<file path="src/rtl/irq_arbiter_pkg.sv">
// irq_arbiter shared types: FSM states, register offsets, ID width.
// Optional round-robin selection enabled by IRQ_ARBITER_ROUND_ROBIN_EN.
package irq_arbiter_pkg;

  typedef enum logic {
    IDLE,
    BUSY
  } state_e;

  localparam logic [3:0] ADDR_ENABLE   = 4'h0;
  localparam logic [3:0] ADDR_PENDING  = 4'h4;
  localparam logic [3:0] ADDR_CLAIM    = 4'h8;
  localparam logic [3:0] ADDR_COMPLETE = 4'hC;

  localparam int ID_W = 5;

endpackage

</file>
<file path="src/rtl/irq_arbiter_prio_enc.sv">
// Rotating-base priority encoder: first set req at or after base, wrapping.
// Returns index+1 as the ID; base=0 gives plain lowest-ID-wins.
module irq_arbiter_prio_enc
  import irq_arbiter_pkg::*;
#(
  parameter int NSRC = 8
) (
  input  logic [NSRC-1:0] req,
  input  logic [ID_W-1:0] base,
  output logic            valid,
  output logic [ID_W-1:0] id
);

  always_comb begin
    int j;
    j     = 0;
    valid = 1'b0;
    id    = '0;
    for (int k = 0; k < NSRC; k++) begin
      j = int'(base) + k;
      if (j >= NSRC) j = j - NSRC;
      if (!valid && req[j]) begin
        valid = 1'b1;
        id    = ID_W'(j + 1);
      end
    end
  end

endmodule

</file>
<file path="src/rtl/irq_arbiter.sv">
// External interrupt controller with claim/complete single-service tracking.
// Define IRQ_ARBITER_ROUND_ROBIN_EN for rotating priority after each claim.
module irq_arbiter
  import irq_arbiter_pkg::*;
#(
  parameter int NSRC = 8
) (
  input  logic            I_clk,
  input  logic            I_rst,
  input  logic [NSRC-1:0] I_src,
  input  logic [3:0]      I_addr,
  input  logic            I_wen,
  input  logic            I_ren,
  input  logic [31:0]     I_wdata,
  output logic [31:0]     O_rdata,
  output logic            O_extinterrupt,
  output logic [ID_W-1:0] O_claimid
);

  state_e state_q, state_d;

  logic [NSRC-1:0] enable_q;
  logic [NSRC-1:0] pending_q;
  logic [NSRC-1:0] pending_d;
  logic [NSRC-1:0] cand;
  logic [NSRC-1:0] svc_mask;
  logic [NSRC-1:0] clr_mask;

  logic [ID_W-1:0] claimid_q;
  logic [ID_W-1:0] claimid_d;
  logic [ID_W-1:0] win_id;
  logic [ID_W-1:0] base;

  logic        win_valid;
  logic        sel_en;
  logic        sel_pend;
  logic        sel_claim;
  logic        sel_cmpl;
  logic        claim_rd;
  logic        cmpl_wr;
  logic        claim_fire;
  logic        irq_q;
  logic [31:0] rdata_d;
  logic [31:0] rdata_q;
  logic        unused_wdata;

  assign sel_en    = I_addr == ADDR_ENABLE;
  assign sel_pend  = I_addr == ADDR_PENDING;
  assign sel_claim = I_addr == ADDR_CLAIM;
  assign sel_cmpl  = I_addr == ADDR_COMPLETE;

  assign cand     = pending_q & enable_q;
  assign claim_rd = I_ren && sel_claim;
  assign cmpl_wr  = I_wen && sel_cmpl;

  assign unused_wdata = ^I_wdata;

  irq_arbiter_prio_enc #(
    .NSRC(NSRC)
  ) u_prio (
    .req  (cand),
    .base (base),
    .valid(win_valid),
    .id   (win_id)
  );

`ifdef IRQ_ARBITER_ROUND_ROBIN_EN
  logic [ID_W-1:0] rr_base_q;

  // Next search starts just past the claimed source.
  always_ff @(posedge I_clk or posedge I_rst) begin
    if (I_rst) begin
      rr_base_q <= '0;
    end else if (claim_fire) begin
      rr_base_q <= (win_id == ID_W'(NSRC)) ? '0 : win_id;
    end
  end

  assign base = rr_base_q;
`else
  assign base = '0;
`endif

  always_comb begin
    state_d    = state_q;
    claimid_d  = claimid_q;
    claim_fire = 1'b0;
    unique case (state_q)
      IDLE: begin
        if (claim_rd && win_valid) begin
          claim_fire = 1'b1;
          claimid_d  = win_id;
          state_d    = BUSY;
        end
      end
      BUSY: begin
        if (cmpl_wr &&
            I_wdata[ID_W-1:0] == claimid_q) begin
          claimid_d = '0;
          state_d   = IDLE;
        end
      end
      default: state_d = IDLE;
    endcase
  end

  // Claim clears win over a same-edge set of the claimed source.
  always_comb begin
    svc_mask = '0;
    clr_mask = '0;
    for (int i = 0; i < NSRC; i++) begin
      svc_mask[i] = (state_q == BUSY) &&
                    (claimid_q == ID_W'(i + 1));
      clr_mask[i] = claim_fire &&
                    (win_id == ID_W'(i + 1));
    end
    pending_d = (pending_q | (I_src & ~svc_mask))
              & ~clr_mask;
  end

  always_comb begin
    rdata_d = '0;
    unique case (1'b1)
      sel_en:   rdata_d = 32'(enable_q);
      sel_pend: rdata_d = 32'(pending_q);
      sel_claim: begin
        if (state_q == BUSY)
          rdata_d = 32'(claimid_q);
        else if (win_valid)
          rdata_d = 32'(win_id);
      end
      default:  rdata_d = '0;
    endcase
  end

  always_ff @(posedge I_clk or posedge I_rst) begin
    if (I_rst) begin
      state_q   <= IDLE;
      claimid_q <= '0;
      enable_q  <= '0;
      pending_q <= '0;
      rdata_q   <= '0;
      irq_q     <= 1'b0;
    end else begin
      state_q   <= state_d;
      claimid_q <= claimid_d;
      pending_q <= pending_d;
      if (I_wen && sel_en)
        enable_q <= I_wdata[NSRC-1:0];
      if (I_ren)
        rdata_q <= rdata_d;
      irq_q <= (state_q == IDLE) && !claim_fire
             && (|cand);
    end
  end

  assign O_rdata        = rdata_q;
  assign O_extinterrupt = irq_q;
  assign O_claimid      = claimid_q;

endmodule
</file>
<file path="config.mk">
export PLATFORM = asap7
export DESIGN_NAME = irq_arbiter
export DESIGN_NICKNAME = d
export VERILOG_FILES = /design/src/rtl/irq_arbiter_pkg.sv /design/src/rtl/irq_arbiter_prio_enc.sv /design/src/rtl/irq_arbiter.sv
export SDC_FILE = /design/constraint.sdc
export NUM_CORES = 1
export LEC_CHECK = 0
export BUFFER_PORTS_ARGS = -buffer_cell BUFx2_ASAP7_75t_R
export CORE_MARGIN = 1
export CORE_UTILIZATION = 34
export CORNER = WC
export CTS_CLUSTER_DIAMETER = 30
export DETAILED_ROUTE_END_ITERATION = 16
export GPL_TIMING_DRIVEN = 0
export PLACE_DENSITY_LB_ADDON = 0.1
export SETUP_SLACK_MARGIN = 30.0
export SYNTH_ARGS = -nofsm -noshare
export SYNTH_HDL_FRONTEND = slang
export SYNTH_SLANG_ARGS = --single-unit
</file>
<file path="constraint.sdc">
# times in ps, capacitances in fF
create_clock -name I_clk -period 410 [get_ports I_clk]
set_input_delay 61.5 -clock I_clk [delete_from_list [all_inputs] [get_ports I_clk]]
set_output_delay 61.5 -clock I_clk [all_outputs]
set_load 1 [all_outputs]
</file>
<file path="asap7_excerpts/config.mk">
# From asap7/config.mk (excerpt)
# A value set with ?= is a default, which the design's own settings replace.
export DONT_USE_CELLS          = *x1p*_ASAP7* *xp*_ASAP7*
export DONT_USE_CELLS          += SDF* ICG*
export IO_PLACER_H             ?= M4
export IO_PLACER_V             ?= M5
export MIN_ROUTING_LAYER       ?= M2
export MIN_CLK_ROUTING_LAYER   ?= M4
export MAX_ROUTING_LAYER       ?= M7
</file>
<file path="asap7_excerpts/tech.lef">
# From asap7/lef/asap7_tech_1x_201209.lef (excerpt)
LAYER M2
  TYPE ROUTING ;
  DIRECTION HORIZONTAL ;
  WIDTH 0.018 ;
  PITCH 0.045 0.036 ;
END M2
LAYER M3
  TYPE ROUTING ;
  DIRECTION VERTICAL ;
  PITCH 0.036 ;
  WIDTH 0.018 ;
END M3
LAYER M4
  TYPE ROUTING ;
  DIRECTION HORIZONTAL ;
  PITCH 0.048 ;
  WIDTH 0.024 ;
END M4
LAYER M5
  TYPE ROUTING ;
  DIRECTION VERTICAL ;
  PITCH 0.048 ;
  WIDTH 0.024 ;
END M5
LAYER M6
  TYPE ROUTING ;
  DIRECTION HORIZONTAL ;
  PITCH 0.064 ;
  WIDTH 0.032 ;
END M6
LAYER M7
  TYPE ROUTING ;
  DIRECTION VERTICAL ;
  PITCH 0.064 ;
  WIDTH 0.032 ;
  TYPE ROUTING ;
  DIRECTION VERTICAL ;
END M7
# From asap7/lef/asap7sc7p5t_28_R_1x_220121a.lef (excerpt)
SITE asap7sc7p5t
  CLASS CORE ;
  SIZE 0.054 BY 0.270 ;
END asap7sc7p5t
</file>
<file path="asap7_excerpts/setRC.tcl">
# From asap7/setRC.tcl (excerpt)
# kohm/um and fF/um, for estimates until the routed wires are extracted.
set_layer_rc -layer M2 -resistance 4.62311E-02 -capacitance 1.84542E-01
set_layer_rc -layer M3 -resistance 3.63251E-02 -capacitance 1.53955E-01
set_layer_rc -layer M4 -resistance 2.03083E-02 -capacitance 1.89434E-01
set_layer_rc -layer M5 -resistance 1.93005E-02 -capacitance 1.71593E-01
set_layer_rc -layer M6 -resistance 1.18619E-02 -capacitance 1.76146E-01
set_layer_rc -layer M7 -resistance 1.25311E-02 -capacitance 1.47030E-01
set_wire_rc -signal -resistance 3.23151E-02 -capacitance 1.73323E-01
set_wire_rc -clock -resistance 5.13971E-02 -capacitance 1.44549E-01
</file>
<file path="asap7_excerpts/cells.lib">
/* Excerpt of the cell library that the flow read, with its values unchanged. Cells: for some kinds
   of gate, the type with the most instances after synthesis of run 1. It also covers part of the
   worst setup path after synthesis of run 1. Some of that path's arcs have their delay table, with
   only the index points near the path's slews and loads. Of an arc's conditions, only those that
   set its delay on the path are kept. All files have the units and conditions of the first. Other
   cells, attributes and tables are omitted. */
/* asap7/lib/NLDM/asap7sc7p5t_INVBUF_RVT_SS_nldm_220122.lib.gz */
library (asap7sc7p5t_INVBUF_RVT_SS_nldm_211120) {
  delay_model : table_lookup;
  capacitive_load_unit (1,ff);
  leakage_power_unit : "1pW";
  time_unit : "1ps";
  voltage_unit : "1V";
  nom_temperature : 100;
  nom_voltage : 0.63;
  operating_conditions (PVT_0P63V_100C) {
    process : 1;
    temperature : 100;
    voltage : 0.63;
  }
  cell (BUFx2_ASAP7_75t_R) {
    area : 0.0729;
    leakage_power () {
      value : 1885.9;
    }
    pin (Y) {
      direction : output;
      function : "A";
    }
    pin (A) {
      direction : input;
      capacitance : 0.5065;
      rise_capacitance : 0.5065;
      fall_capacitance : 0.506375;
    }
  }
  cell (INVx1_ASAP7_75t_R) {
    area : 0.04374;
    leakage_power () {
      value : 707.158;
    }
    pin (Y) {
      direction : output;
      function : "!A";
    }
    pin (A) {
      direction : input;
      capacitance : 0.578766;
      rise_capacitance : 0.578766;
      fall_capacitance : 0.578112;
    }
  }
}
/* asap7/lib/NLDM/asap7sc7p5t_OA_RVT_SS_nldm_211120.lib.gz */
library (asap7sc7p5t_OA_RVT_SS_nldm_211120) {
  lu_table_template (delay_template_7x7_x1) {
    variable_1 : input_net_transition;
    variable_2 : total_output_net_capacitance;
  }
  cell (OA21x2_ASAP7_75t_R) {
    area : 0.10206;
    leakage_power () {
      value : 2495.68;
    }
    pin (Y) {
      direction : output;
      function : "(A1 * B) + (A2 * B)";
    }
    pin (A1) {
      direction : input;
      capacitance : 0.513005;
      rise_capacitance : 0.508331;
      fall_capacitance : 0.513005;
    }
    pin (A2) {
      direction : input;
      capacitance : 0.542924;
      rise_capacitance : 0.542924;
      fall_capacitance : 0.542145;
    }
    pin (B) {
      direction : input;
      capacitance : 0.531608;
      rise_capacitance : 0.531608;
      fall_capacitance : 0.525547;
    }
  }
  cell (OA222x2_ASAP7_75t_R) {
    area : 0.17496;
    pin (Y) {
      direction : output;
      function : "(A1 * B1 * C1) + (A1 * B1 * C2) + (A1 * B2 * C1) + (A1 * B2 * C2) + (A2 * B1 * C1) + (A2 * B1 * C2) + (A2 * B2 * C1) + (A2 * B2 * C2)";
      timing () {
        related_pin : "B1";
        timing_sense : positive_unate;
        timing_type : combinational;
        when : "(!A1 * A2 * !B2 * !C1 * C2)";
        cell_fall (delay_template_7x7_x1) {
          index_1 ("40, 80, 160");
          index_2 ("1.44, 2.88, 5.76");
          values ( \
            "56.3431, 62.5175, 72.3105", \
            "68.223, 74.4212, 84.232", \
            "85.6539, 92.3948, 102.795" \
          );
        }
      }
    }
    pin (A1) {
      direction : input;
      capacitance : 0.547698;
      rise_capacitance : 0.547172;
      fall_capacitance : 0.547698;
    }
    pin (A2) {
      direction : input;
      capacitance : 0.503609;
      rise_capacitance : 0.499956;
      fall_capacitance : 0.503609;
    }
    pin (B1) {
      direction : input;
      capacitance : 0.502966;
      rise_capacitance : 0.502966;
      fall_capacitance : 0.498366;
    }
    pin (B2) {
      direction : input;
      capacitance : 0.459645;
      rise_capacitance : 0.459645;
      fall_capacitance : 0.458975;
    }
    pin (C1) {
      direction : input;
      capacitance : 0.506426;
      rise_capacitance : 0.506426;
      fall_capacitance : 0.500855;
    }
    pin (C2) {
      direction : input;
      capacitance : 0.476348;
      rise_capacitance : 0.476348;
      fall_capacitance : 0.47481;
    }
  }
  cell (OAI21x1_ASAP7_75t_R) {
    area : 0.11664;
    pin (Y) {
      direction : output;
      function : "(!A1 * !A2) + (!B)";
      timing () {
        related_pin : "B";
        timing_sense : negative_unate;
        timing_type : combinational;
        when : "(!A1 * A2)";
        cell_rise (delay_template_7x7_x1) {
          index_1 ("20, 40, 80");
          index_2 ("0.72, 1.44");
          values ( \
            "13.127, 16.0985", \
            "17.3281, 21.4782", \
            "22.5273, 28.4069" \
          );
        }
      }
    }
    pin (A1) {
      direction : input;
      capacitance : 1.02824;
      rise_capacitance : 1.02824;
      fall_capacitance : 1.01848;
    }
    pin (A2) {
      direction : input;
      capacitance : 0.874367;
      rise_capacitance : 0.874367;
      fall_capacitance : 0.872499;
    }
    pin (B) {
      direction : input;
      capacitance : 1.16756;
      rise_capacitance : 1.16664;
      fall_capacitance : 1.16756;
    }
  }
}
/* asap7/lib/NLDM/asap7sc7p5t_SEQ_RVT_SS_nldm_220123.lib */
library (asap7sc7p5t_SEQ_RVT_SS_nldm_220123) {
  lu_table_template (delay_template_7x7) {
    variable_1 : input_net_transition;
    variable_2 : total_output_net_capacitance;
  }
  cell (DFFASRHQNx1_ASAP7_75t_R) {
    area : 0.37908;
    leakage_power () {
      value : 4004.39;
    }
    pin (QN) {
      direction : output;
      function : "IQN";
      timing () {
        related_pin : "CLK";
        timing_sense : non_unate;
        timing_type : rising_edge;
        cell_fall (delay_template_7x7) {
          index_1 ("5, 10, 20");
          index_2 ("2.88, 5.76, 11.52");
          values ( \
            "103.894, 124.444, 157.11", \
            "105.75, 126.286, 158.988", \
            "109.433, 129.978, 162.66" \
          );
        }
      }
    }
    pin (CLK) {
      direction : input;
      capacitance : 0.433982;
      rise_capacitance : 0.433982;
      fall_capacitance : 0.433396;
    }
    pin (D) {
      direction : input;
      capacitance : 0.527811;
      rise_capacitance : 0.527811;
      fall_capacitance : 0.521693;
    }
    pin (RESETN) {
      direction : input;
      capacitance : 0.704025;
      rise_capacitance : 0.704025;
      fall_capacitance : 0.701066;
    }
    pin (SETN) {
      direction : input;
      capacitance : 1.02641;
      rise_capacitance : 1.02641;
      fall_capacitance : 1.0259;
    }
    ff (IQN,IQNN) {
      clear : "!SETN";
      clocked_on : "CLK";
      next_state : "!D";
      preset : "!RESETN";
    }
  }
}
/* asap7/lib/NLDM/asap7sc7p5t_SIMPLE_RVT_SS_nldm_211120.lib.gz */
library (asap7sc7p5t_SIMPLE_RVT_SS_nldm_211120) {
  lu_table_template (delay_template_7x7_x1) {
    variable_1 : input_net_transition;
    variable_2 : total_output_net_capacitance;
  }
  cell (AND4x1_ASAP7_75t_R) {
    area : 0.10206;
    pin (Y) {
      direction : output;
      function : "(A * B * C * D)";
      timing () {
        related_pin : "D";
        timing_sense : positive_unate;
        timing_type : combinational;
        cell_fall (delay_template_7x7_x1) {
          index_1 ("20, 40, 80");
          index_2 ("1.44, 2.88");
          values ( \
            "32.9311, 40.3888", \
            "39.6802, 47.1452", \
            "49.5984, 57.2879" \
          );
        }
      }
    }
    pin (A) {
      direction : input;
      capacitance : 0.553061;
      rise_capacitance : 0.552403;
      fall_capacitance : 0.553061;
    }
    pin (B) {
      direction : input;
      capacitance : 0.510941;
      rise_capacitance : 0.510941;
      fall_capacitance : 0.502132;
    }
    pin (C) {
      direction : input;
      capacitance : 0.507309;
      rise_capacitance : 0.507309;
      fall_capacitance : 0.496968;
    }
    pin (D) {
      direction : input;
      capacitance : 0.526481;
      rise_capacitance : 0.526481;
      fall_capacitance : 0.514802;
    }
  }
  cell (OR2x2_ASAP7_75t_R) {
    area : 0.08748;
    pin (Y) {
      direction : output;
      function : "(A) + (B)";
      timing () {
        related_pin : "B";
        timing_sense : positive_unate;
        timing_type : combinational;
        cell_fall (delay_template_7x7_x1) {
          index_1 ("20, 40");
          index_2 ("1.44, 2.88, 5.76");
          values ( \
            "38.7949, 44.0292, 52.6406", \
            "45.0362, 50.2291, 58.7949" \
          );
        }
      }
    }
    pin (A) {
      direction : input;
      capacitance : 0.473034;
      rise_capacitance : 0.464643;
      fall_capacitance : 0.473034;
    }
    pin (B) {
      direction : input;
      capacitance : 0.486821;
      rise_capacitance : 0.486821;
      fall_capacitance : 0.485815;
    }
  }
  cell (OR3x1_ASAP7_75t_R) {
    area : 0.08748;
    leakage_power () {
      value : 1201.74;
    }
    pin (Y) {
      direction : output;
      function : "(A) + (B) + (C)";
    }
    pin (A) {
      direction : input;
      capacitance : 0.549179;
      rise_capacitance : 0.549179;
      fall_capacitance : 0.548439;
    }
    pin (B) {
      direction : input;
      capacitance : 0.510903;
      rise_capacitance : 0.504309;
      fall_capacitance : 0.510903;
    }
    pin (C) {
      direction : input;
      capacitance : 0.511424;
      rise_capacitance : 0.50249;
      fall_capacitance : 0.511424;
    }
  }
  cell (OR5x1_ASAP7_75t_R) {
    area : 0.11664;
    pin (Y) {
      direction : output;
      function : "(A) + (B) + (C) + (D) + (E)";
      timing () {
        related_pin : "D";
        timing_sense : positive_unate;
        timing_type : combinational;
        cell_fall (delay_template_7x7_x1) {
          index_1 ("10, 20, 40");
          index_2 ("0.72, 1.44");
          values ( \
            "70.6704, 77.7571", \
            "72.6214, 79.7066", \
            "75.9131, 82.9926" \
          );
        }
      }
    }
    pin (A) {
      direction : input;
      capacitance : 0.483058;
      rise_capacitance : 0.483058;
      fall_capacitance : 0.480976;
    }
    pin (B) {
      direction : input;
      capacitance : 0.434739;
      rise_capacitance : 0.428503;
      fall_capacitance : 0.434739;
    }
    pin (C) {
      direction : input;
      capacitance : 0.433194;
      rise_capacitance : 0.425076;
      fall_capacitance : 0.433194;
    }
    pin (D) {
      direction : input;
      capacitance : 0.434474;
      rise_capacitance : 0.424912;
      fall_capacitance : 0.434474;
    }
    pin (E) {
      direction : input;
      capacitance : 0.47167;
      rise_capacitance : 0.461119;
      fall_capacitance : 0.47167;
    }
  }
}
</file>
## Yosys cells after proc, flatten, opt, wreduce, memory -nomap -nowiden

Index checks and enable logic that the tools add are counted.

| word-level totals | value |
|---|---|
| bits in registers | 55 |
| output and inout bits | 38 |

| cells by class | value |
|---|---|
| equal/unequal tests | 22 |
| mux-type cells | 26 |
| bitwise logic cells | 7 |
| reductions and logical operators | 41 |

Operators by type and width:

| operator | count |
|---|---|
| 5-bit by 3-bit == test with 1-bit output (second input constant) | 8 |
| 1-bit logical AND | 30 |
| 8-bit bitwise AND | 3 |
| 8-bit case mux with 3 select lines | 1 |
| 5-bit by 2-bit == test with 1-bit output (second input constant) | 4 |
| 5-bit 2-to-1 mux | 4 |
| 8-bit inverter | 2 |
| 1-bit 2-to-1 mux | 12 |
| 3-bit 2-to-1 mux | 4 |
| 5-bit by 1-bit == test with 1-bit output (second input constant) | 2 |
| 5-bit by 4-bit == test with 1-bit output (second input constant) | 2 |
| 5-bit case mux with 2 select lines | 1 |
| 4-bit == test (second input constant) | 2 |
| 1-bit logical NOT | 8 |
| 8-bit OR | 1 |
| 8-bit OR reduction | 1 |
| 5-bit == test | 1 |
| 4-bit by 3-bit == test with 1-bit output (second input constant) | 1 |
| 4-bit logical NOT | 1 |
| 2-bit 2-to-1 mux | 2 |
| 4-bit 2-to-1 mux | 1 |
| 2-bit by 1-bit inequality test with 1-bit output (second input constant) | 1 |
| 2-bit inequality test (second input constant) | 1 |
| 1-bit case mux with 2 select lines | 1 |
| 2 further kinds | 2 |

## Depth between registers and ports, before layout

Gate-level depths: netlist of run 1.

| logic depth | value |
|---|---|
| word-level depth | 29 |
| mapped depth | 7 |
| mapped depth without buffers | 5 |

## Hierarchy

From an unflattened synthesis of run 1, not the netlist that was laid out.

| second synthesis, totals | value |
|---|---|
| cells, all modules | 426 |
| area total of the unflattened synthesis | 51.613 um^2 |

Modules (own cells, without submodules):

| module | times used | cells each | area an instance (um^2) | sequential area each (um^2) |
|---|---|---|---|---|
| irq_arbiter | 1 | 224 | 29.714 | 11.751 |
| irq_arbiter_prio_enc | 1 | 202 | 21.899 | 0.000 |

## Worst setup path after synthesis of run 1

Ideal clock, no wire load.

| path | value |
|---|---|
| path type | register -> register |
| start | reg pending_q[4] |
| end | reg claimid_q[2], in the netlist O_claimid[2] |
| setup time | 38.0 ps |
| data arrival time | 356.5 ps |
| data required time | 372.0 ps |
| setup slack | 15.5 ps |
| cell stages (with the launch flop) | 6 |
| path buffers | 0 |
| period minus slack after synthesis | 394.5 ps |
| cell sequence | DFFASRHQNx1 > OA222x2 > AND4x1 > OR2x2 > OR5x1 > OAI21x1 |

| between the ends | value |
|---|---|
| cells in the longest elaborated chain, start to end | 15 |

RTL lines:

| what | line | RTL |
|---|---|---|
| start: declaration | irq_arbiter.sv:23 | `logic [NSRC-1:0] pending_q;` |
| start signal: assignment | irq_arbiter.sv:147 | `pending_q <= pending_d;` |
| 8-bit bitwise AND (*) | irq_arbiter.sv:52 | `assign cand = pending_q & enable_q;` |
| 1-bit logical AND (*) | irq_arbiter_prio_enc.sv:22 | `if (!valid && req[j]) begin` |
| 1-bit 2-to-1 mux | irq_arbiter_prio_enc.sv:22 |  |
| 1-bit logical NOT | irq_arbiter_prio_enc.sv:22 |  |
| 1-bit logical AND | irq_arbiter_prio_enc.sv:22 |  |
| 1-bit 2-to-1 mux | irq_arbiter_prio_enc.sv:22 |  |
| 1-bit logical NOT | irq_arbiter_prio_enc.sv:22 |  |
| 1-bit logical AND | irq_arbiter_prio_enc.sv:22 |  |
| 1-bit 2-to-1 mux | irq_arbiter_prio_enc.sv:22 |  |
| 1-bit logical NOT | irq_arbiter_prio_enc.sv:22 |  |
| 1-bit logical AND | irq_arbiter_prio_enc.sv:22 |  |
| 1-bit 2-to-1 mux | irq_arbiter_prio_enc.sv:22 |  |
| 1-bit logical AND | irq_arbiter.sv:90 | `if (claim_rd && win_valid) begin` |
| 2-bit inequality test (no line) | -- |  |
| 2-bit AND reduction (no line) | -- |  |
| end signal: assignment | irq_arbiter.sv:146 | `claimid_q <= claimid_d;` |
| end: declaration | irq_arbiter.sv:29 | `logic [ID_W-1:0] claimid_q;` |

Every way passes the cells marked *; elsewhere a longest branch is shown, timed or not. The select of a mux whose other input is x is not followed.
A chain may end at the register's enable or synchronous reset.

## Worst setup path after layout of run 1

| path | value |
|---|---|
| start | reg enable_q[7] |
| end | reg claimid_q[2], in the netlist O_claimid[2] |

| between the ends | value |
|---|---|
| cells in the longest elaborated chain, start to end | 6 |

RTL lines:

| what | line | RTL |
|---|---|---|
| start: declaration | irq_arbiter.sv:22 | `logic [NSRC-1:0] enable_q;` |
| start signal: assignment | irq_arbiter.sv:149 | `enable_q <= I_wdata[NSRC-1:0];` |
| 8-bit bitwise AND (*) | irq_arbiter.sv:52 |  |
| 1-bit logical AND (*) | irq_arbiter_prio_enc.sv:22 |  |
| 1-bit 2-to-1 mux | irq_arbiter_prio_enc.sv:22 |  |
| 1-bit logical AND | irq_arbiter.sv:90 |  |
| 2-bit inequality test (no line) | -- |  |
| 2-bit AND reduction (no line) | -- |  |

Marks and branches as above.

## Use of the excerpt's cells after synthesis of run 1

Cells by type:

| library cell | count | area of all instances (um^2) |
|---|---|---|
| BUFx2 | 31 | 2.260 |
| DFFASRHQNx1 | 30 | 11.372 |
| INVx1 | 28 | 1.225 |
| OR3x1 | 17 | 1.487 |
| OA21x2 | 15 | 1.531 |
| OAI21x1 | 8 | 0.933 |
| OR2x2 | 7 | 0.612 |
| OA222x2 | 3 | 0.525 |
| AND4x1 | 3 | 0.306 |
| OR5x1 | 2 | 0.233 |
| types not in the excerpt (21) | 87 | 8.690 |
| total | 231 | 29.175 |

## Worst setup path after synthesis of run 1, arc by arc

Ideal clock, no wire load.

| start of the path | value |
|---|---|
| path type | register -> register |
| clock arrival at the launching flip-flop | 0.0 ps |

Arc by arc:

| library cell | timing arc | edge in and out | input slew (ps) | load (fF) | arc delay (ps) |
|---|---|---|---|---|---|
| DFFASRHQNx1 | CLK->QN | rise->fall | 0.0 | 4.06 | 110.4 |
| OA222x2 | B1->Y | fall->fall | 71.1 | 1.56 | 66.1 |
| AND4x1 | D->Y | fall->fall | 22.5 | 2.53 | 39.4 |
| OR2x2 | B->Y | fall->fall | 30.1 | 3.15 | 48.0 |
| OR5x1 | D->Y | fall->fall | 26.4 | 1.17 | 78.1 |
| OAI21x1 | B->Y | fall->rise | 31.3 | 0.53 | 14.5 |

| at the end point | value |
|---|---|
| data arrival time | 356.5 ps |
| data required time | 372.0 ps |
| setup slack | 15.5 ps |

==> results_dict.tcl, run 1 <==
set metrics [dict create \
    die_h_um 11.3 \
    ys_types 31 \
    m3_length_um 318 \
    crit_type "flop to flop" \
    cts_root_buf "BUFx2" \
    ir_drop_mv 1.61 \
    nNetsFinal 399 \
    r2r_cells 5 \
    yosysWarnings 1 \
    drt-wirelength-per-cell_um 1.71 \
    core_area_um2 84.8 \
    reg2reg_slack_ps 32 \
    gp_congestion 0.579 \
    cts.reportedPaths.clkPinSlew_ps 45 \
    syn2layout_area_growth_pct 33.8 \
    ys_top_cells_by_area "DFFASRHQNx1 (39%), BUFx2 (7.7%), OA21x2 (5.2%), OR3x1 (5.1%), INVx1 (4.2%)" \
    numCtsBuffers 5 \
    detail_route.first_pass.iterations 3 \
    synth-seq-cells 30 \
    clock_latency_ps 76 \
    start_util_pct 34.4 \
    synth_area_um2 29.2 \
    yosysTopAreaCellShare_pct 39.0 \
    fmax_ghz 2.65 \
    p_per_area_nw_per_um2 4850 \
    floorplan.rows 34 \
    grt_pass1_wl_um 1130 \
    vias_per_cell 5.94 \
    min_from "I_src[0]" \
    grt_max_degree 18 \
    synth_commonest_cells "BUFx2 (31), DFFASRHQNx1 (30), INVx1 (28)" \
    vias 2493 \
    synth_ff_type "DFFASRHQNx1" \
    finalHoldViolations 0 \
    async_flop_share_pct 100 \
    yosysTopAreaCell "DFFASRHQNx1" \
    endpoint_kind "flop" \
    place_ws_ps -10.2 \
    cts.htree.levels 2 \
    status "completed" \
    hp-class "primary input to flop" \
    setup_viol 0 \
    drtAntennaViolNets 0 \
    drc 0 \
    reg2reg_to "O_claimid[2]" \
    portBuffers 36 \
    yosysSeqAreaShare_pct 39.0 \
    wl_um 719 \
    leakage_nw 430 \
    clkSinkCount 30 \
    timing.slew.headroom_pct 69.1 \
    worst-slew-pin-transition_ps 98.9 \
    drt_iter0_markers 45 \
    r2r-start "enable_q[7]" \
    worstHoldEndpoint "pending_q[0]" \
    gr-usage-all-layers_pct 7.18 \
    die_x_um 11.3 \
    syn_inst 231 \
    post-dp-hpwl_um 548 \
    pin_count 86 \
    timing.final.ws_setup_ps 32.5 \
    crit_arrival_ps 424 \
    fin_tns_setup_ps 0 \
    hold_depth 3 \
    num_antenna_cells 0 \
    cts_tree "built" \
    die-area_um2 127 \
    maxSlewViolCount 0 \
    syn_avg_cell_area_um2 0.126 \
    max-cap-violations 0 \
    dr_wl_m4_um 83 \
    crit_required_ps 456 \
    whs_ps 10.8 \
    final_util_pct 46.0 \
    min_period_over_period_pct 92.1 \
    grt_overflow_total 0 \
    critPathLaunchType "flop" \
    clk_path_buf_depth 2 \
    rsz0062_at_grt "yes" \
    layout-drive-gt1-share_pct 43.2 \
    wl_m2_um 281 \
    synth.most_common_cell "BUFx2" \
    fin_skew_ps 6.36 \
    fin_area_um2 39.0 \
    grt_pass1_vias 2292 \
    dpl_cell_area_um2 36.4 \
    cp_max_fo 5 \
    min_period_ps 378 \
]
[logic make-up after synthesis]
kind of cell | synth area share [%]
AO/OA/AOI/OAI | 25.7
buffers and inverters | 14.1
flip-flops | 39.0
other | 0.300
AND/OR/NAND/NOR | 20.8
[cells in the final DEF (no fill, tap or decap), types with 2 or more instances in the layout]
master / n
BUFx3: 7
OR5x1: 2
NOR2x1: 8
INVx1: 27
AND4x1: 2
AO21x1: 12
OA21x2: 15
TIEHIx1: 30
OR2x2: 7
OA211x2: 8
OA222x2: 3
AND2x2: 3
AOI21x1: 6
OR4x1: 6
TIELOx1: 25
OR3x1: 17
AND3x1: 5
BUFx2: 92
OA22x2: 4
AOI22x1: 3
OAI21x1: 8
DFFASRHQNx1: 30
INVx2: 4
NAND2x1: 14
[registers in the layout, indices dropped and copies added (netlist names)]
signal,count
enable_q,8
state_q,1
O_claimid,4
pending_q,8
O_rdata,8
O_extinterrupt,1
[how the worst max path moves through the flow]
stage	start	end	slack, ps
2_1_floorplan	state_q	O_claimid[2]	20
3_3_place_gp	enable_q[5]	O_claimid[3]	-13
3_5_place_dp	state_q	O_claimid[2]	-10
4_1_cts	enable_q[5]	O_claimid[1]	33
5_1_grt	enable_q[5]	O_claimid[2]	27
6_report	enable_q[7]	O_claimid[2]	32
[critical path, stage by stage (launching register included)]
cell and delay [ps]:
DFFASRHQNx1 123, OR2x2 49, AND4x2 39, OR2x2 50
OR5x1 71, OAI21x1 16
[layout make-up]
cell class              count  area, µm²
flip-flops and latches     30       11.4
multi-input cells         132       13.7
inverters                  32       1.52
fillers                   505       45.7
clock buffers               8      0.816
well taps                  68       1.98
tie cells                  55       2.41
repair buffers             60       4.59
plain buffers              35       2.67
[routing by layer]
metal	GRT usage, %	share of wire, %
M7	0	0
M2	17.4	39
M4	2.49	12
M5	2.65	5.1
M6	0	0
M3	12.9	44
[through the flow]
step,power [W],std cells
floorplan,0.000121,284
global placement,0.000135,388
detailed placement,0.000135,389
CTS,0.000189,419
global route,0.000196,420
finish,0.000189,420
[timing repair]
action,in CTS,in global routing
resized for setup,2,5
endpoints found under the hold margin,11,0
pin swaps,2,2
hold buffers,1,0
endpoints found under the setup margin,8,4
setup buffers,21,1
[power breakdown]
part,internal (W),leakage [nW],switching [W]
Clock,0.0000259,13.2,0.0000237
Combinational,0.0000325,335,0.0000348
Sequential,0.0000676,82.2,0.00000454
No activity file was read; power rests on OpenSTA's default activity.
==> inputs of run 2 (changes only) <==
clock period = 360 ps   (was 410 ps; I/O delays follow)
==> run 2 against run 1 <==
  * The run now ends with negative setup slack unresolved
  * Critical path depth rose by 1
  * Core utilization rose by 2.0 points
  * Clock skew rose by 1.2 ps
  * Via count rose by 1.2%
  * Sequential power rose by 14%
  * Combinational power rose by 28%
  * Cell count rose by 3.6%
  * Routed wire length rose by 4.5%
  * Clock-buffer cell count fell by 1
  * Critical endpoint unchanged
  * Largest cell class unchanged
  * Largest power group is now combinational cells
==> results_dict.tcl, run 2 (synthesized netlist as in run 1, its figures left out) <==
set metrics [dict create \
    clock_latency_ps 74 \
    hp-class "primary input to flop" \
    cts.htree.levels 2 \
    leakage_nw 484 \
    crit_path_top_delay_cell "DFFASRHQNx1" \
    num_antenna_cells 0 \
    die_h_um 11.3 \
    finalHoldViolations 0 \
    fmax_ghz 2.70 \
    floorplan.rows 34 \
    wl_um 751 \
    status "finished, violations left" \
    max-cap-violations 0 \
    crit_arrival_ps 417 \
    path_buf_inv 2 \
    post-dp-hpwl_um 553 \
    syn2layout_area_growth_pct 39.5 \
    worst-slew-pin-transition_ps 90.1 \
    drtAntennaViolNets 0 \
    m3_length_um 337 \
    vias_per_cell 5.80 \
    gp_congestion 0.577 \
    critPathLaunchType "flop" \
    die-area_um2 127 \
    ir_drop_mv 1.45 \
    most-common-layout-cells "BUFx2 (94), DFFASRHQNx1 (30), TIEHIx1 (30)" \
    timing.final.ws_setup_ps -10.6 \
    endpoint_kind "flop" \
    start_util_pct 34.4 \
    p_per_area_nw_per_um2 5130 \
    fin_skew_ps 7.60 \
    cts_tree "built" \
    violations "negative setup slack" \
    grt_pass1_wl_um 1170 \
    core_area_um2 84.8 \
    crit_required_ps 406 \
    min_period_over_period_pct 103 \
    wl_m2_um 283 \
    cts_root_buf "BUFx2" \
    min_period_ps 371 \
    gr-usage-all-layers_pct 7.57 \
    numCtsBuffers 5 \
    path_cells "BUFx6f, INVx5, OR5x1, OR2x2, OR5x1, OAI21x1" \
    clkSinkCount 30 \
    whs_ps 10.2 \
    detail_route.first_pass.iterations 3 \
    grt_max_degree 20 \
    cts.reportedPaths.clkPinSlew_ps 43 \
    rsz0062_at_grt "yes" \
    drt_iter0_markers 38 \
    die_x_um 11.3 \
    setup_viol 3 \
    cp_top_family "simple AND/OR/NAND/NOR gates" \
    max_stage_delay_ps 93 \
    clk_path_buf_depth 2 \
    maxSlewViolCount 0 \
    nNetsFinal 415 \
    pin_count 86 \
    vias 2523 \
    layout-drive-gt1-share_pct 47.1 \
    grt_pass1_vias 2346 \
    drt-wirelength-per-cell_um 1.73 \
    crit_type "flop to flop" \
    drc 0 \
    fin_tns_setup_ps -17.6 \
    grt_overflow_total 0 \
    dr_wl_m4_um 100 \
    cp_max_fo 5 \
    final_common_cell "BUFx2" \
    timing.slew.headroom_pct 71.8 \
    portBuffers 36 \
    crit_path_frequent_cell "OR5x1" \
]
==> run 2: cell types whose count changed in the layout (fill, tap and decap cells not counted), moves of 2 or more <==
cell	before	now
INVx2	4	6
BUFx6f	1	6
NAND2x1	14	12
BUFx3	7	17
BUFx2	92	94
NAND2x2	0	2
INVx1	27	25
==> run 2: what timing repair did <==
item,CTS,global route
hold buffers,2,0
pin swaps,15,3
setup buffers,33,4
resized for setup,20,5
endpoints found under the hold margin,12,0
setup endpoints to repair,19,20
==> run 2: worst paths after layout <==
path / from / end / slack [ps] / depth (start not counted)
setup / recovery: state_q / O_claimid[2] / -11 / 6
hold / removal: I_wdata[7] / enable_q[7] / 10 / 2
setup reg to reg: state_q / O_claimid[2] / -11 / 6
hold reg to reg: O_rdata[7] / O_rdata[7] / 81 / 1
max in group asynchronous: I_rst / enable_q[6] / 253 / 4
min in group asynchronous: I_rst / O_extinterrupt / 17 / 3
==> run 2: routing by layer <==
metal  part of all wire, %  track usage [%]  vias to the layer above
M1                       -                -                      986
M2                      38             17.6                     1323
M3                      45             14.2                      185
M4                      13             3.23                       29
M5                     3.9             2.28                        0
M6                       0                0                        0
M7                       0                0                        -
==> run 2: where the power goes <==
| part | switching [W] | internal (W) |
|---|---|---|
| Combinational | 0.0000425 | 0.0000438 |
| Sequential | 0.00000521 | 0.0000770 |
| Clock | 0.0000245 | 0.0000153 |
==> run 2: through the flow <==
step / area, µm² / power, W / instances / util [%] / setup WS (ps)
4_1_cts: 40.3 / 0.000207 / 431 / 47.5 / -8.87
3_3_place_gp: 36.4 / 0.000154 / 388 / 43.0 / -57.0
3_5_place_dp: 36.7 / 0.000155 / 389 / 43.3 / -54.9
5_1_grt: 40.7 / 0.000217 / 435 / 48.0 / -15.2
2_1_floorplan: 31.8 / 0.000139 / 284 / - / -29.2
6_report: 40.7 / 0.000209 / 435 / 48.0 / -10.6
==> run 2: final cells by class <==
cell class,instances,area (µm²)
multi-input cells,132,13.9
repair buffers,76,6.07
fillers,510,44.1
plain buffers,35,2.90
inverters,32,1.55
well taps,68,1.98
flip-flops and latches,30,11.4
tie cells,55,2.41
clock buffers,7,0.510
==> inputs of run 3 (changes only) <==
GPL_TIMING_DRIVEN = unset   (was 0)
SYNTH_HIERARCHICAL = 1   (was unset)
SYNTH_MINIMUM_KEEP_SIZE = 0   (was unset)
==> run 3 against run 2 <==
  * The run still ends with negative setup slack unresolved
  * Register-to-register slack got worse by 250 ps
  * Synthesized area grew 77%
  * Via count rose by 81%
  * Cell area is 57% higher
  * Setup slack worse by 250 ps
  * Clock power increased by 59%
  * Cell count grew 54%
  * Clock skew fell by 2.7 ps
  * Sequential share of layout area is 9.5 points lower
  * Combinational power rose to 2.5 times the previous value
  * Critical path type unchanged
==> results_dict.tcl, run 3 <==
set metrics [dict create \
    status "finished, violations left" \
    violations "negative setup slack" \
    wl_um 1390 \
    die_h_um 14.3 \
    synth_commonest_cells "INVx1 (42), NAND2x1 (39), BUFx2 (36)" \
    use_m3_pct 15.2 \
    pwr-share-comb_pct 58.5 \
    vias 4556 \
    cts_root_buf "BUFx4" \
    path_cells "NOR2x1, INVx1, OA211x2, OR3x1, OA211x2, AND4x1, AO222x2, OR4x1, AO22x1, AO221x1, OA21x2" \
    timing.slew.headroom_pct 32.1 \
    layout-drive-gt1-share_pct 45.0 \
    async_flop_share_pct 100 \
    nNetsFinal 629 \
    gp_congestion 0.552 \
    crit_required_ps 432 \
    timing.final.ws_setup_ps -263 \
    drt-wirelength-per-cell_um 2.07 \
    syn_inst 426 \
    drtAntennaViolNets 0 \
    ys_top_cells_by_area "DFFASRHQNx1 (23%), NAND2x1 (6.6%), OA21x2 (5.7%), OA211x2 (5.6%), BUFx2 (5.1%)" \
    detail_route.first_pass.iterations 4 \
    max_stage_delay_ps 100 \
    synth_comb_area_leader "simple AND/OR/NAND/NOR gates" \
    sw_frac_of_total_pct 38.4 \
    syn2layout_area_growth_pct 23.8 \
    grt_pass1_vias 4114 \
    grt_overflow_total 0 \
    grt_pass1_wl_um 2120 \
    clkSinkCount 31 \
    crit_path_frequent_cell "OA211x2" \
    clk_path_buf_depth 2 \
    yosysTopAreaCell "DFFASRHQNx1" \
    synth_compound_area_share_pct 28.2 \
    core_area_um2 149 \
    critPathLaunchType "flop" \
    die_x_um 14.3 \
    start_util_pct 34.7 \
    numCtsBuffers 5 \
    grt_max_degree 47 \
    cp_top_family "compound AO/OA/AOI/OAI gates" \
    max-cap-violations 0 \
    pin_count 86 \
    yosysSeqAreaShare_pct 22.8 \
    hp-class "primary input to flop" \
    final_common_cell "BUFx2" \
    fin_skew_ps 4.91 \
    cts_tree "built" \
    post-dp-hpwl_um 1100 \
    worst-slew-pin-transition_ps 217 \
    maxSlewViolCount 0 \
    num-fill-cells 820 \
    seqPwrFrac_pct 24.7 \
    whs_ps 6.60 \
    synth.most_common_cell "INVx1" \
    fmax_ghz 1.60 \
    drc 0 \
    yosys.area_share.simple_pct 32.2 \
    portBuffers 37 \
    synth_area_um2 51.6 \
    drt_iter0_markers 106 \
    fin_tns_setup_ps -4452 \
    setup_viol 19 \
    path_buf_inv 1 \
    synth-seq-cells 31 \
    floorplan.rows 45 \
    leakage_nw 706 \
    synth_xor_area_share_pct 3.73 \
    vias_per_cell 6.78 \
    grt_use_m2_pct 20.4 \
    ys_types 48 \
    synth_ff_type "DFFASRHQNx1" \
    min_period_ps 623 \
    gr-usage-all-layers_pct 8.08 \
    crit_type "flop to flop" \
    yosysTopAreaCellShare_pct 22.8 \
    reg2reg_slack_ps -263 \
    clock_latency_ps 79 \
    clockPowerShare_pct 16.8 \
    syn_avg_cell_area_um2 0.121 \
    most-common-layout-cells "BUFx2 (110), NAND2x1 (39), INVx1 (36)" \
    endpoint_kind "flop" \
    cts.htree.levels 2 \
    ctsHoldBuffers 0 \
    die-area_um2 205 \
    yosysWarnings 33 \
    crit_path_top_delay_cell "DFFASRHQNx1" \
    cp_max_fo 4 \
    rsz0062_at_grt "yes" \
    p_per_area_nw_per_um2 5900 \
    crit_arrival_ps 695 \
    ir_drop_mv 1.85 \
    grt_use_m4_pct 2.33 \
    top_usage_layer "M2" \
    min_period_over_period_pct 173 \
    cts.reportedPaths.clkPinSlew_ps 31 \
    num_antenna_cells 0 \
    intPower_w 0.000231 \
    finalHoldViolations 0 \
    p_switching_w 0.000145 \
    synth-adder-area-share_pct 0 \
]
-- run 3: power groups by stage --
stage	Combinational, W	Clock (W)	Sequential, W
after detailed placement	0.000195	0	0.0000954
after CTS	0.000206	0.0000637	0.0000934
after global routing	0.000232	0.0000674	0.0000941
final	0.000221	0.0000633	0.0000931
after global placement	0.000195	0	0.0000952
after floorplan	0.000150	0	0.0000954
-- run 3: repair_timing --
item / in CTS / in global routing
setup endpoints to repair: 24 / 25
setup buffers: 15 / 9
pin swaps: 18 / 9
gates resized for setup: 14 / 10
gates cloned: 0 / 1
-- run 3: kinds of logic after synthesis --
kind of cell / count (synthesis)
AOI/OAI and AO/OA: 120
xor gates and xnor gates: 12
buffers and inverters: 93
DFF: 31
other: 2
and+or+nand+nor: 168
-- run 3: per-stage QoR --
| stage | setup WS, ps | instance area (µm²) | power [W] | utilization [%] | cells |
|---|---|---|---|---|---|
| 3_5_place_dp | -271 | 60.7 | 0.000290 | 40.7 | 639 |
| 3_3_place_gp | -273 | 60.7 | 0.000291 | 40.7 | 639 |
| 6_report | -263 | 63.9 | 0.000377 | 42.9 | 672 |
| 4_1_cts | -263 | 62.9 | 0.000363 | 42.3 | 662 |
| 2_1_floorplan | -282 | 54.7 | 0.000245 | - | 490 |
| 5_1_grt | -278 | 63.9 | 0.000394 | 42.9 | 672 |
-- run 3: area by class of cell --
| type | instances | area (µm²) | area share [%] |
|---|---|---|---|
| repair inverters | 1 | 0.0437 | 0.0684 |
| repair buffers | 133 | 10.3 | 16.1 |
| multi-input cells | 300 | 33.3 | 52.2 |
| flip-flops and latches | 31 | 11.8 | 18.4 |
| well taps | 90 | 2.62 | 4.11 |
| clock buffers | 8 | 0.933 | 1.46 |
| inverters | 43 | 2.06 | 3.22 |
| tie cells | 66 | 2.89 | 4.52 |
-- run 3: per-layer routing --
layer | wire length, µm | part of all wire [%]
M3 | 634 | 46
M5 | 30 | 2.2
M6 | 0 | 0
M2 | 607 | 44
M7 | 0 | 0
M4 | 116 | 8.4
-- run 3: path summary, 6_finish.rpt --
kind	start	end	cells after the start
min	I_wdata[7]	enable_q[7]	2
max in group asynchronous	I_rst	O_claimid[0]	2
max	pending_q[0]	O_rdata[2]	11
min in group asynchronous	I_rst	O_rdata[5]	2
max reg2reg	pending_q[0]	O_rdata[2]	11
min reg2reg	O_rdata[6]	O_rdata[6]	1
-- run 3: worst reg2reg max path, stage by stage, from the launching register on --
cell         delay [ps]
DFFASRHQNx1         100
NOR2x1               33
INVx1                23
OA211x2              53
OR3x1                53
OA211x2              59
AND4x1               32
AO222x2              63
OR4x1                70
AO22x1               49
AO221x1              44
OA21x2               37
